`src/rtl/fifo_word_unpacker_if.sv`:
```
// fifo_word_unpacker_if: FIFO read port plus byte stream between the unpacker and its neighbours
interface fifo_word_unpacker_if;
  logic        fifo_empty;
  logic [31:0] fifo_data;
  logic        fifo_rd;
  logic [7:0]  byte_out;
  logic        byte_valid;
  logic        byte_ready;
  logic        byte_last;
  modport master (
    input  fifo_empty, fifo_data, byte_ready,
    output fifo_rd, byte_out, byte_valid, byte_last
  );
  modport slave (
    output fifo_empty, fifo_data, byte_ready,
    input  fifo_rd, byte_out, byte_valid, byte_last
  );
endinterface

```
`src/rtl/fifo_word_unpacker.sv`:
```
// fifo_word_unpacker: pops 32-bit FIFO words and emits them as four bytes on a valid/ready stream
module fifo_word_unpacker #(
  parameter bit LSB_FIRST = 1'b1,
  parameter int CNT_W     = 16
) (
  input  logic                 Clk,
  input  logic                 Rst,
  input  logic                 en,
  fifo_word_unpacker_if.master bus,
  output logic [CNT_W-1:0]     word_count,
  output logic                 busy
);
  typedef enum logic [1:0] {IDLE, REQ, CAP, SEND} state_t;
  state_t           state_q, state_d;
  logic [31:0]      hold_q, hold_d;
  logic [1:0]       idx_q, idx_d;
  logic [CNT_W-1:0] cnt_q, cnt_d;
  logic [1:0]       sel;
  logic             fetch;
  always_ff @(posedge Clk) begin
    if (Rst) begin
      state_q <= IDLE;
      hold_q  <= '0;
      idx_q   <= '0;
      cnt_q   <= '0;
    end else begin
      state_q <= state_d;
      hold_q  <= hold_d;
      idx_q   <= idx_d;
      cnt_q   <= cnt_d;
    end
  end
  always_comb begin
    state_d = state_q;
    hold_d  = hold_q;
    idx_d   = idx_q;
    cnt_d   = cnt_q;
    fetch   = en && !bus.fifo_empty;
    if (state_q == IDLE && fetch) state_d = REQ;
    if (state_q == REQ) state_d = CAP;
    // fifo_data is registered inside the FIFO, so it is valid the cycle after RD
    if (state_q == CAP) begin
      hold_d  = bus.fifo_data;
      idx_d   = '0;
      state_d = SEND;
    end
    if (state_q == SEND && bus.byte_ready) begin
      idx_d = idx_q + 2'd1;
      if (idx_q == 2'd3) begin
        cnt_d   = cnt_q + 1'b1;
        state_d = fetch ? REQ : IDLE;
      end
    end
  end
  assign sel            = LSB_FIRST ? idx_q : ~idx_q;
  assign bus.fifo_rd    = state_q == REQ;
  assign bus.byte_valid = state_q == SEND;
  assign bus.byte_last  = state_q == SEND && idx_q == 2'd3;
  assign bus.byte_out   = state_q == SEND ? hold_q[{sel, 3'b000} +: 8] : 8'h00;
  assign word_count     = cnt_q;
  assign busy           = state_q != IDLE;
endmodule

```
`src/flat_wrapper.sv`:
```
// flat-port wrapper written by rule: the top's interface ports become plain ports
module fifo_word_unpacker_flat 
#(
  parameter bit LSB_FIRST = 1'b1,
  parameter int CNT_W     = 16
)
  (Clk, Rst, en, word_count, busy, bus_fifo_empty, bus_fifo_data, bus_byte_ready, bus_fifo_rd, bus_byte_out, bus_byte_valid, bus_byte_last);
  fifo_word_unpacker_if bus_i ();
  input  logic Clk;
  input  logic Rst;
  input  logic en;
  output logic [CNT_W-1:0] word_count;
  output logic busy;
  input wire logic [$bits(bus_i.fifo_empty)-1:0] bus_fifo_empty;
  input wire logic [$bits(bus_i.fifo_data)-1:0] bus_fifo_data;
  input wire logic [$bits(bus_i.byte_ready)-1:0] bus_byte_ready;
  output wire logic [$bits(bus_i.fifo_rd)-1:0] bus_fifo_rd;
  output wire logic [$bits(bus_i.byte_out)-1:0] bus_byte_out;
  output wire logic [$bits(bus_i.byte_valid)-1:0] bus_byte_valid;
  output wire logic [$bits(bus_i.byte_last)-1:0] bus_byte_last;
  assign bus_i.fifo_empty = bus_fifo_empty;
  assign bus_i.fifo_data = bus_fifo_data;
  assign bus_i.byte_ready = bus_byte_ready;
  assign bus_fifo_rd = bus_i.fifo_rd;
  assign bus_byte_out = bus_i.byte_out;
  assign bus_byte_valid = bus_i.byte_valid;
  assign bus_byte_last = bus_i.byte_last;
  fifo_word_unpacker #(.LSB_FIRST(LSB_FIRST), .CNT_W(CNT_W)) u_core (.Clk(Clk), .Rst(Rst), .en(en), .bus(bus_i), .word_count(word_count), .busy(busy));
endmodule
```
`config.mk`:
```
export PLATFORM = ihp-sg13g2
export DESIGN_NAME = fifo_word_unpacker_flat
export DESIGN_NICKNAME = d
export VERILOG_FILES = /design/src/rtl/fifo_word_unpacker_if.sv /design/src/rtl/fifo_word_unpacker.sv /design/src/flat_wrapper.sv
export SDC_FILE = /design/constraint.sdc
export NUM_CORES = 1
export LEC_CHECK = 0
export BUFFER_PORTS_ARGS = -buffer_cell sg13g2_buf_4
export CAP_MARGIN = 25
export CORE_MARGIN = 17
export CORE_UTILIZATION = 49
export CTS_CLUSTER_DIAMETER = 200
export DETAILED_ROUTE_END_ITERATION = 8
export PLACE_DENSITY = 0.81
export SYNTH_ARGS = -nofsm -noshare
export SYNTH_HDL_FRONTEND = slang
export SYNTH_SLANG_ARGS = --single-unit
```
`constraint.sdc`:
```
create_clock -name Clk -period 1.05 [get_ports Clk]
set_input_delay 0.2625 -clock Clk [delete_from_list [all_inputs] [get_ports Clk]]
set_output_delay 0.2625 -clock Clk [all_outputs]
set_load 0.03 [all_outputs]
```
==> run_results.csv, run 1 <==
group,metric,value,unit
status,outcome,"complete, but fails checks",
status,violations,"negative setup slack",
detailed_routing,vias,2335,
floorplan,ioPinCount,65,
final_layout,multi_input_area,2020,um2
sta,finalWorstSetupSlack,-198,ps
critical_path,cp_common_cell,"buf_8",
critical_path,startpoint_type,"flip-flop",
floorplan,start_util,51.2,%
detailed_routing,drtPass1Iterations,4,
cts,cts_tree,"done",
cts,clkLatencyLatePin,240,ps
sta,worst_pin_slew,160,ps
placed_design,io_buffer_count,64,
synth,yosys.area.top_type,"dfrbpq_1",
sta,relSlewSlack,93.6,%
min_path,min_path_type,"in2reg",
final_layout,regArea,2550,um2
final_layout,drive_above_1_share,25.1,%
power,internal-power,0.00324,W
synth,syn_area,4740,um2
sta,timing.final.crit_period,1250,ps
sta,fin_crit_sh,119,%
sta,hold_viol,0,
grt,grt_pass1_vias,2363,
critical_path,worstPathMaxFanout,5,
power,leakagePower,204,nW
grt,grt_use_total,7.71,%
critical_path,cp-end-kind,"primary output",
cts,clockRootBuffer,"buf_4",
critical_path,cpPeakStageDelay,230,ps
sta,hold-worst-slack,185,ps
synth,synth_top_cells_by_count,"nand2_1, dfrbpq_1, a21oi_1",
placed_design,gp_congestion,0.486,
power,p_switching,0.000612,W
sta,drv_fanout,0,
grt,grt-ovfl-total,0,
cts,cts_made_buffers,9,
detailed_routing,vias_per_cell,5.32,
placed_design,dp.cells,418,
floorplan,die_w,132,um
final_layout,nets,474,
cts,clk_pin_slew,50,ps
floorplan,num_rows,25,
critical_path,path_cells,"buf_8, mux4_1, and2_2, buf_8",
cts,cts_max_level,3,
synth,syn_inst,272,
synth,synth_top_cell_area_share,53.8,%
placed_design,place_ws,-79.5,ps
floorplan,coreArea,9250,um2
grt,grt_antenna_before_repair,0,
synth,synthFlopType,"dfrbpq_1",
final_layout,syn_to_final_growth,41.4,%
floorplan,dieArea,17500,um2
synth,synth_cell_types,30,
critical_path,arrival,990,ps
synth,synth.top_cells.by_area,"dfrbpq_1, nand2_1, a21oi_1",
synth,synth-seq-cells,52,
placed_design,dpl.hpwl,7740,um
sta,final-setup-viol-count,18,
power,p_sw_share,15.9,%
cts,clock_sinks,52,
critical_path,r2r_slack,-70,ps
detailed_routing,drcViolationCount,0,
detailed_routing,drtAntennaViolNets,0,
power,ir_worst_vdd,6520,uV
job,maxCapViolCount,0,
sta,timing.final.max_slew_violations,0,
power,power_frac_seq,72.0,%
sta,clock_skew,3.02,ps
detailed_routing,drt_wl_total,9800,um
synth,post-synth-top-count-cell,"nand2_1",
power,clkPwrFrac,20.0,%
detailed_routing,drt_iter0_drc,122,
critical_path,worstPathRequired,790,ps
power,power_frac_comb,8.0,%
sta,fmax,0.801,GHz
final_layout,layout.cells.non_filler,439,
power,power.density,575,nW/um2
sta,rsz0062_at_grt,"yes",
final_layout,fillCellCount,438,
synth,yosys_warnings,1,
cts,clock_path_buffers,2,
final_layout,final_core_util,72.4,%
cts,cts-hold-fix-buffers,0,
critical_path,path_class,"reg2out",
floorplan,nWellTaps,0,
synth,seq_area_frac_synth,53.8,%
critical_path,slowest_stage,"mux4_1",
grt,grt_max_degree,9,
final_layout,num_antenna_cells,0,
synth,avgSynthCellArea,17.4,um2
floorplan,die_h,132,um
detailed_routing,detail_route.wl_per_cell,22.3,um
grt,grt_pass1_wl,15000,um
logic make-up (layout without fill, tap and decap cells):
group / Yosys count / in the layout / share of synthesized area (%)
and+or+nand+nor: 127 / 127 / 23.0
xor gates and xnor gates: 8 / 8 / 2.45
other: 1 / 52 / 0.153
AOI/OAI and AO/OA: 53 / 53 / 10.3
buffers and inverters: 23 / 139 / 3.95
DFF: 52 / 52 / 53.8
muxes: 8 / 8 / 6.44
routing by layer:
| layer | wire (um) | up-vias | global-route usage (%) |
|---|---|---|---|
| Metal1 | - | 1257 | - |
| Metal2 | 5710 | 1041 | 21.3 |
| Metal3 | 3900 | 37 | 10.9 |
| Metal4 | 189 | 0 | 0 |
| Metal5 | 0 | - | 0 |
critical path, delay by kind of cell (launching register included):
family | cells | cell delay (ps)
multiplexers | 1 | 230
buffers and inverters | 2 | 180
flip-flops | 1 | 220
AND/OR/NAND/NOR | 1 | 110
state kept, by name, summed over array words and instances (netlist names):
register and cells:
u_core.hold_q 32, u_core.state_q 2, u_core.idx_q 2, u_core.word_count 16
power groups by stage:
| stage | logic [W] | clock network, W | registers, W |
|---|---|---|---|
| 2_1_floorplan | 0.000148 | 0 | 0.00280 |
| 3_3_place_gp | 0.000287 | 0 | 0.00281 |
| 3_5_place_dp | 0.000294 | 0 | 0.00281 |
| 4_1_cts | 0.000298 | 0.000780 | 0.00277 |
| 5_1_grt | 0.000337 | 0.000855 | 0.00277 |
| 6_report | 0.000307 | 0.000770 | 0.00277 |
final timing paths:
| check | end | cells after the start | startpoint |
|---|---|---|---|
| min reg2reg | u_core.hold_q[0]$_SDFFE_PP0P_ | 2 | u_core.hold_q[0]$_SDFFE_PP0P_ |
| max reg2reg | u_core.word_count[7]$_SDFFE_PP0P_ | 7 | u_core.idx_q[0]$_SDFFE_PP0P_ |
| max | bus_byte_out[0] | 4 | u_core.idx_q[0]$_SDFFE_PP0P_ |
| min | u_core.word_count[12]$_SDFFE_PP0P_ | 2 | Rst |
metrics by stage:
step	cell area [um2]	total power [W]	setup TNS, ps
after floorplan	5110	0.00295	0
after global placement	6350	0.00309	-345
after detailed placement	6350	0.00311	-565
after CTS	6560	0.00385	-1600
after global routing	6700	0.00397	-3140
final	6700	0.00385	-1800
final cells by class:
type | count | share of cell area [%]
Clock buffer | 9 | 1.95
Multi-Input combinational cell | 196 | 30.2
Timing Repair Buffer | 120 | 23.3
Tie cell | 52 | 5.64
Sequential cell | 52 | 38.1
Clock inverter | 4 | 0.325
Inverter | 6 | 0.488
what timing repair did:
item                                    in CTS  in global routing
setup buffers                                4                  4
pin swaps                                    6                  8
gates resized for setup                     12                 17
endpoints found under the setup margin      15                 53
hold endpoints to repair                     0                  0
layout by cell type (no fill, tap or decap), types with 2 or more instances in the layout:
cell      count
a21oi_1      40
and2_1        9
and2_2        3
and3_1        2
and4_1        4
buf_1        32
buf_2        12
buf_4        75
buf_8         9
dfrbpq_1     49
dfrbpq_2      3
inv_1        10
mux4_1        8
nand2_1      69
nand2_2       2
nand3_1       5
nand3b_1      2
nand4_1       5
nor2_1       11
nor2b_1       3
o21ai_1      10
or3_1         4
tiehi        52
xnor2_1       5
xor2_1        3
No activity file was read; power rests on OpenSTA's default activity.
==> run 2, diff against run 1 <==
Settings changed: CORE_MARGIN 17 to 25, GPL_ROUTABILITY_DRIVEN from default to 1, SLEW_MARGIN from default to 40.
==> run 2 against run 1 <==
The flow still finishes with violations (negative setup slack); clock-buffer cell count unchanged; largest power group unchanged; critical endpoint is now bus_byte_out[1]; clock skew increased by 3.0 ps; non-clock buffer count fell by 4; largest cell class unchanged.
==> run_results.csv, run 2 (synthesis gave the netlist of run 1 again) <==
group,metric,value,unit
sta,rsz0062_at_grt,"yes",
critical_path,path_class,"reg2out",
detailed_routing,drt_iter0_drc,191,
final_layout,final_common_cell,"buf_4",
floorplan,start_util,51.4,%
final_layout,largest_register_ffs,32,
final_layout,fin_area,6720,um2
power,leakagePower,204,nW
critical_path,startpoint_type,"flip-flop",
sta,fin_crit_sh,117,%
critical_path,cp-end-kind,"primary output",
status,outcome,"complete, but fails checks",
final_layout,syn_to_final_growth,41.8,%
grt,grt-ovfl-total,0,
job,maxCapViolCount,0,
detailed_routing,vias,2412,
critical_path,cpPeakStageDelay,220,ps
floorplan,die_h,148,um
final_layout,final_core_util,72.9,%
sta,relSlewSlack,92.5,%
detailed_routing,drtAntennaViolNets,0,
sta,worst_pin_slew,187,ps
detailed_routing,wl_metal3,4230,um
cts,cts_max_level,3,
cts,cts_made_buffers,9,
floorplan,die_w,148,um
detailed_routing,drtPass1Iterations,4,
sta,clock_skew,6.01,ps
cts,cts_tree,"done",
min_path,holdPathStages,3,
floorplan,nWellTaps,0,
grt,grt_pass1_wl,16500,um
final_layout,fillCellCount,410,
sta,finalWorstSetupSlack,-180,ps
cts,clockRootBuffer,"buf_4",
detailed_routing,detail_route.wl_per_cell,25.0,um
grt,grt_pass1_vias,2433,
critical_path,arrival,970,ps
sta,hold_viol,0,
final_layout,regMostFlops,"u_core.hold_q",
placed_design,gp_congestion,0.501,
critical_path,path_cells,"buf_16, mux4_1, and2_2, buf_8",
min_path,min_path_type,"in2reg",
grt,grt_use_total,6.82,%
status,violations,"negative setup slack",
placed_design,io_buffer_count,64,
final_layout,mostFrequentLayoutCells,"buf_4, nand2_1, tiehi, dfrbpq_1, a21oi_1",
placed_design,place_area,6290,um2
power,ir_worst_vdd,7040,uV
critical_path,worstPathMaxFanout,8,
detailed_routing,wl_metal2,6310,um
power,power.density,577,nW/um2
detailed_routing,drcViolationCount,0,
sta,drv_fanout,0,
floorplan,num_rows,25,
final_layout,drive_above_1_share,26.0,%
sta,final-setup-viol-count,22,
sta,timing.final.crit_period,1230,ps
cts,clkLatencyLatePin,240,ps
detailed_routing,vias_per_cell,5.54,
sta,timing.final.max_slew_violations,0,
critical_path,worstPathRequired,790,ps
detailed_routing,drt_wl_total,10900,um
floorplan,dieArea,22000,um2
sta,fmax,0.813,GHz
cts,clk_pin_slew,50,ps
detailed_routing,route.metal4.wl,333,um
critical_path,reg2reg_depth,7,
final_layout,num_antenna_cells,0,
placed_design,dpl.hpwl,8380,um
grt,grt_max_degree,9,
floorplan,coreArea,9210,um2
final_layout,multi_input_area,2030,um2
final_layout,regArea,2550,um2
cts,clock_path_buffers,2,
floorplan,ioPinCount,65,
final_layout,nets,470,
grt,grt_antenna_before_repair,0,
cts,clock_sinks,52,
critical_path,slowest_stage,"dfrbpq_2",
run 2: final timing paths:
| kind | startpoint | endpoint | slack [ps] |
|---|---|---|---|
| setup / recovery | u_core.idx_q[0]$_SDFFE_PP0P_ | bus_byte_out[1] | -180 |
| hold / removal | bus_fifo_data[1] | u_core.hold_q[1]$_SDFFE_PP0P_ | 190 |
| setup reg to reg | u_core.idx_q[0]$_SDFFE_PP0P_ | u_core.word_count[15]$_SDFFE_PP0P_ | -90 |
| hold reg to reg | u_core.hold_q[17]$_SDFFE_PP0P_ | u_core.hold_q[17]$_SDFFE_PP0P_ | 300 |
run 2: repair_timing:
| action | in CTS | in global routing |
|---|---|---|
| hold buffers | 0 | 0 |
| pin swaps | 7 | 9 |
| setup buffers | 2 | 4 |
| gates resized for setup | 15 | 24 |
| endpoints found under the setup margin | 18 | 53 |
run 2: critical path, delay by kind of cell, from the launching register on:
kind	cells	cell delay (ps)
mux	1	220
flops	1	220
simple gates	1	110
buf+inv	2	180
run 2: report_power, final:
part | switching, W | total (W) | internal [W]
sequential | 0.0000242 | 0.00277 | 0.00275
clock | 0.000447 | 0.000775 | 0.000328
combinational | 0.000155 | 0.000323 | 0.000169
run 2: cell type report:
cell class,count,area share [%]
sequential,52,38.0
multi-input combinational,196,30.2
timing repair buffer,116,23.3
tie,52,5.62
clock buffer,9,1.94
inverter,6,0.567
clock inverter,4,0.324
run 2: through the flow:
| step | total power [W] | instances | setup WS, ps | setup TNS (ps) | hold WS [ps] |
|---|---|---|---|---|---|
| 4_1_cts | 0.00384 | 431 | -191 | -1680 | 182 |
| 3_3_place_gp | 0.00309 | 416 | -74.0 | -386 | 286 |
| 5_1_grt | 0.00400 | 435 | -249 | -3510 | 158 |
| 2_1_floorplan | 0.00295 | 323 | 4.55 | 0 | 277 |
| 6_report | 0.00387 | 435 | -180 | -2100 | 193 |
| 3_5_place_dp | 0.00310 | 416 | -88.4 | -579 | 293 |
run 2: routing by layer:
layer / track usage, % / part of all wire, % / vias to the layer above
Metal1: - / - / 1252
Metal2: 18.8 / 58 / 1094
Metal3: 9.62 / 39 / 66
Metal4: 0 / 3.1 / 0
Metal5: 0 / 0 / -
==> run 3, diff against run 2 <==
Settings changed: ABC_AREA from default to 1, CORE_UTILIZATION 49 to 48, PLACE_DENSITY 0.81 to 0.8.
==> run 3 against run 2 <==
The flow still finishes with violations (negative setup slack); largest power group unchanged; clock skew is 2.3 ps higher; clock-buffer cell count unchanged; synthesized cell count increased by 7.0%; sequential share of layout area shrank 0.17 points; combinational power rose by 6.5%; non-clock buffer count is 19 higher; setup slack got worse by 110 ps; core utilization is 1.5 points higher; clock power fell by 3.4%; synthesized area down 5.2%.
==> run_results.csv, run 3 <==
group,metric,value,unit
status,outcome,"complete, but fails checks",
status,violations,"negative setup slack",
grt,use_metal2,17.3,%
synth,synth-seq-cells,52,
min_path,holdPathStages,3,
sta,final-setup-viol-count,20,
synth,seq_area_frac_synth,56.8,%
synth,synth_top_cell_area_share,56.8,%
synth,synth_cell_types,20,
cts,clockRootBuffer,"buf_4",
job,maxCapViolCount,0,
grt,grt_max_degree,9,
sta,finalWorstSetupSlack,-286,ps
critical_path,cp_num_buf_inv,3,
synth,synth.top_cells.by_area,"dfrbpq_1, a21oi_1, o21ai_1",
final_layout,regMostFlops,"u_core.hold_q",
min_path,min_from,"bus_fifo_data[2]",
grt,use_metal4,0.149,%
sta,rsz0062_at_grt,"yes",
critical_path,worstPathRequired,790,ps
critical_path,path_class,"reg2out",
power,p_switching,0.000637,W
power,ir_worst_vdd,7600,uV
floorplan,start_util,49.5,%
grt,use_metal3,9.27,%
power,clkPwrFrac,19.1,%
grt,grt_antenna_before_repair,0,
floorplan,die_w,147,um
synth,yosys_warnings,1,
critical_path,worstPathMaxFanout,8,
floorplan,coreArea,9070,um2
final_layout,syn_to_final_growth,50.5,%
detailed_routing,drcViolationCount,0,
sta,clock_skew,8.29,ps
floorplan,die_h,147,um
min_path,hold-path-endpoint,"u_core.hold_q[2]$_SDFFE_PP0P_",
detailed_routing,detail_route.wl_per_cell,21.3,um
final_layout,mostFrequentLayoutCells,"buf_4, tiehi, inv_1, dfrbpq_1, o21ai_1",
synth,synth_top_cells_by_count,"dfrbpq_1, inv_1, a21oi_1, o21ai_1, nor2_1",
power,internal-power,0.00329,W
sta,timing.final.crit_period,1340,ps
critical_path,reg2reg_depth,10,
power,power.density,581,nW/um2
cts,cts_tree,"done",
critical_path,startpoint,"u_core.idx_q[0]$_SDFFE_PP0P_",
detailed_routing,drtAntennaViolNets,0,
grt,grt_pass1_vias,2422,
critical_path,r2r-start,"u_core.word_count[4]$_SDFFE_PP0P_",
critical_path,arrival,1070,ps
grt,busiest_layer,"Metal2",
final_layout,drive_above_1_share,33.5,%
placed_design,gp_congestion,0.529,
sta,timing.final.max_slew_violations,0,
cts,clk_pin_slew,50,ps
grt,grt_pass1_wl,15500,um
power,power_frac_comb,8.8,%
cts,clkLatencyLatePin,230,ps
sta,finalSetupTns,-3520,ps
cts,cts-hold-fix-buffers,0,
detailed_routing,vias_per_cell,5.13,
floorplan,nWellTaps,0,
sta,relSlewSlack,91.7,%
sta,drv_fanout,0,
final_layout,final_common_cell,"buf_4",
critical_path,cp-end-kind,"primary output",
critical_path,cp_top_family,"buffers and inverters",
critical_path,timing.rr.end,"u_core.word_count[13]$_SDFFE_PP0P_",
critical_path,r2r_slack,-240,ps
critical_path,startpoint_type,"flip-flop",
detailed_routing,drt_wl_total,10100,um
floorplan,ioPinCount,65,
critical_path,cpPeakStageDelay,200,ps
synth,avgSynthCellArea,15.4,um2
power,leakagePower,195,nW
sta,fin_crit_sh,127,%
power,power_frac_seq,72.1,%
critical_path,path_cells,"buf_8, buf_4, o21ai_1, a21oi_2, a221oi_1, nor2_2, buf_4",
critical_path,cp_common_cell,"buf_4",
synth,syn_inst,291,
sta,worst_pin_slew,209,ps
final_layout,num_antenna_cells,0,
floorplan,dieArea,21500,um2
sta,hold_viol,0,
grt,grt-ovfl-total,0,
cts,clock_path_buffers,2,
synth,synthFlopType,"dfrbpq_1",
placed_design,dpl.hpwl,7710,um
critical_path,slowest_stage,"dfrbpq_2",
floorplan,num_rows,25,
final_layout,nets,510,
synth,yosys.area.top_type,"dfrbpq_1",
cts,clock_sinks,52,
final_layout,fillCellCount,411,
placed_design,io_buffer_count,64,
detailed_routing,drtPass1Iterations,4,
detailed_routing,vias,2437,
cts,cts_made_buffers,9,
cts,cts_max_level,3,
grt,grt_use_total,6.44,%
sta,hold-worst-slack,230,ps
sta,fmax,0.749,GHz
final_layout,largest_register_ffs,32,
power,p_sw_share,16.2,%
synth,syn_area,4490,um2
detailed_routing,drt_iter0_drc,208,
min_path,min_path_type,"in2reg",
-- run 3: cell types whose count changed after synthesis, sizes merged, moves of 4 or more --
cell	change
and2	-11
nand2	-57
inv	+47
and4	-5
mux4	-8
o21ai	+33
nor3	+15
or3	-4
a221oi	+8
nor2	+20
xnor2	-5
-- run 3: cell families (layout without fill, tap and decap cells) --
kind of cell / after synthesis / in the layout / synth area share, %
simple gates: 75 / 75 / 14.0
buf+inv: 68 / 201 / 8.90
other cells: 1 / 52 / 0.162
flops: 52 / 52 / 56.8
compound gates: 95 / 95 / 20.2
-- run 3: what timing repair did --
action                                 4_1_cts  5_1_grt
gates resized for setup                     37       39
endpoints found under the hold margin        0        0
setup buffers                               10       13
setup endpoints to repair                   20       37
pin swaps                                    9       15
-- run 3: layer usage --
metal   routed length, um  share of wire [%]  up-vias
Metal3               4150                 41       76
Metal1                  -                  -     1314
Metal4                388                3.8        0
Metal5                  0                  0        -
Metal2               5590                 55     1047
-- run 3: power by group through the flow --
stage | clock [W] | combinational [W] | sequential (W)
6_report | 0.000749 | 0.000344 | 0.00283
5_1_grt | 0.000853 | 0.000387 | 0.00283
4_1_cts | 0.000774 | 0.000330 | 0.00283
3_5_place_dp | 0 | 0.000319 | 0.00287
3_3_place_gp | 0 | 0.000312 | 0.00286
2_1_floorplan | 0 | 0.000173 | 0.00286
-- run 3: worst min-delay path: stages --
cell and delay, ps:
buf_4 60, o21ai_1 80, a21oi_1 30
-- run 3: metrics by stage --
stage               cells  area (um2)  worst slack, ps  utilization (%)  total power [W]
global placement      445        6150             -237             67.8          0.00317
floorplan             342        4900             -303                -          0.00303
global route          475        6750             -366             74.4          0.00407
CTS                   467        6540             -287             72.1          0.00393
finish                475        6750             -286             74.4          0.00392
detailed placement    445        6150             -283             67.8          0.00318
-- run 3: layout make-up --
type                    count  area, um2  area share [%]
flip-flops and latches     52       2560            37.9
multi-input cells         170       1700            25.2
repair buffers            135       1650            24.5
tie cells                  52        377            5.59
inverters                  53        308            4.57
clock buffers               9        131            1.93
clock inverters             4       21.8           0.322
-- run 3: worst max path at each step --
| stage | depth (start not counted) | to | slack [ps] |
|---|---|---|---|
| after floorplan | 8 | u_core.word_count[15]$_SDFFE_PP0P_ | -300 |
| after global placement | 10 | u_core.word_count[15]$_SDFFE_PP0P_ | -240 |
| after detailed placement | 10 | u_core.word_count[15]$_SDFFE_PP0P_ | -280 |
| after CTS | 7 | bus_byte_out[2] | -290 |
| after global routing | 7 | bus_byte_out[1] | -370 |
| final | 7 | bus_byte_out[6] | -290 |
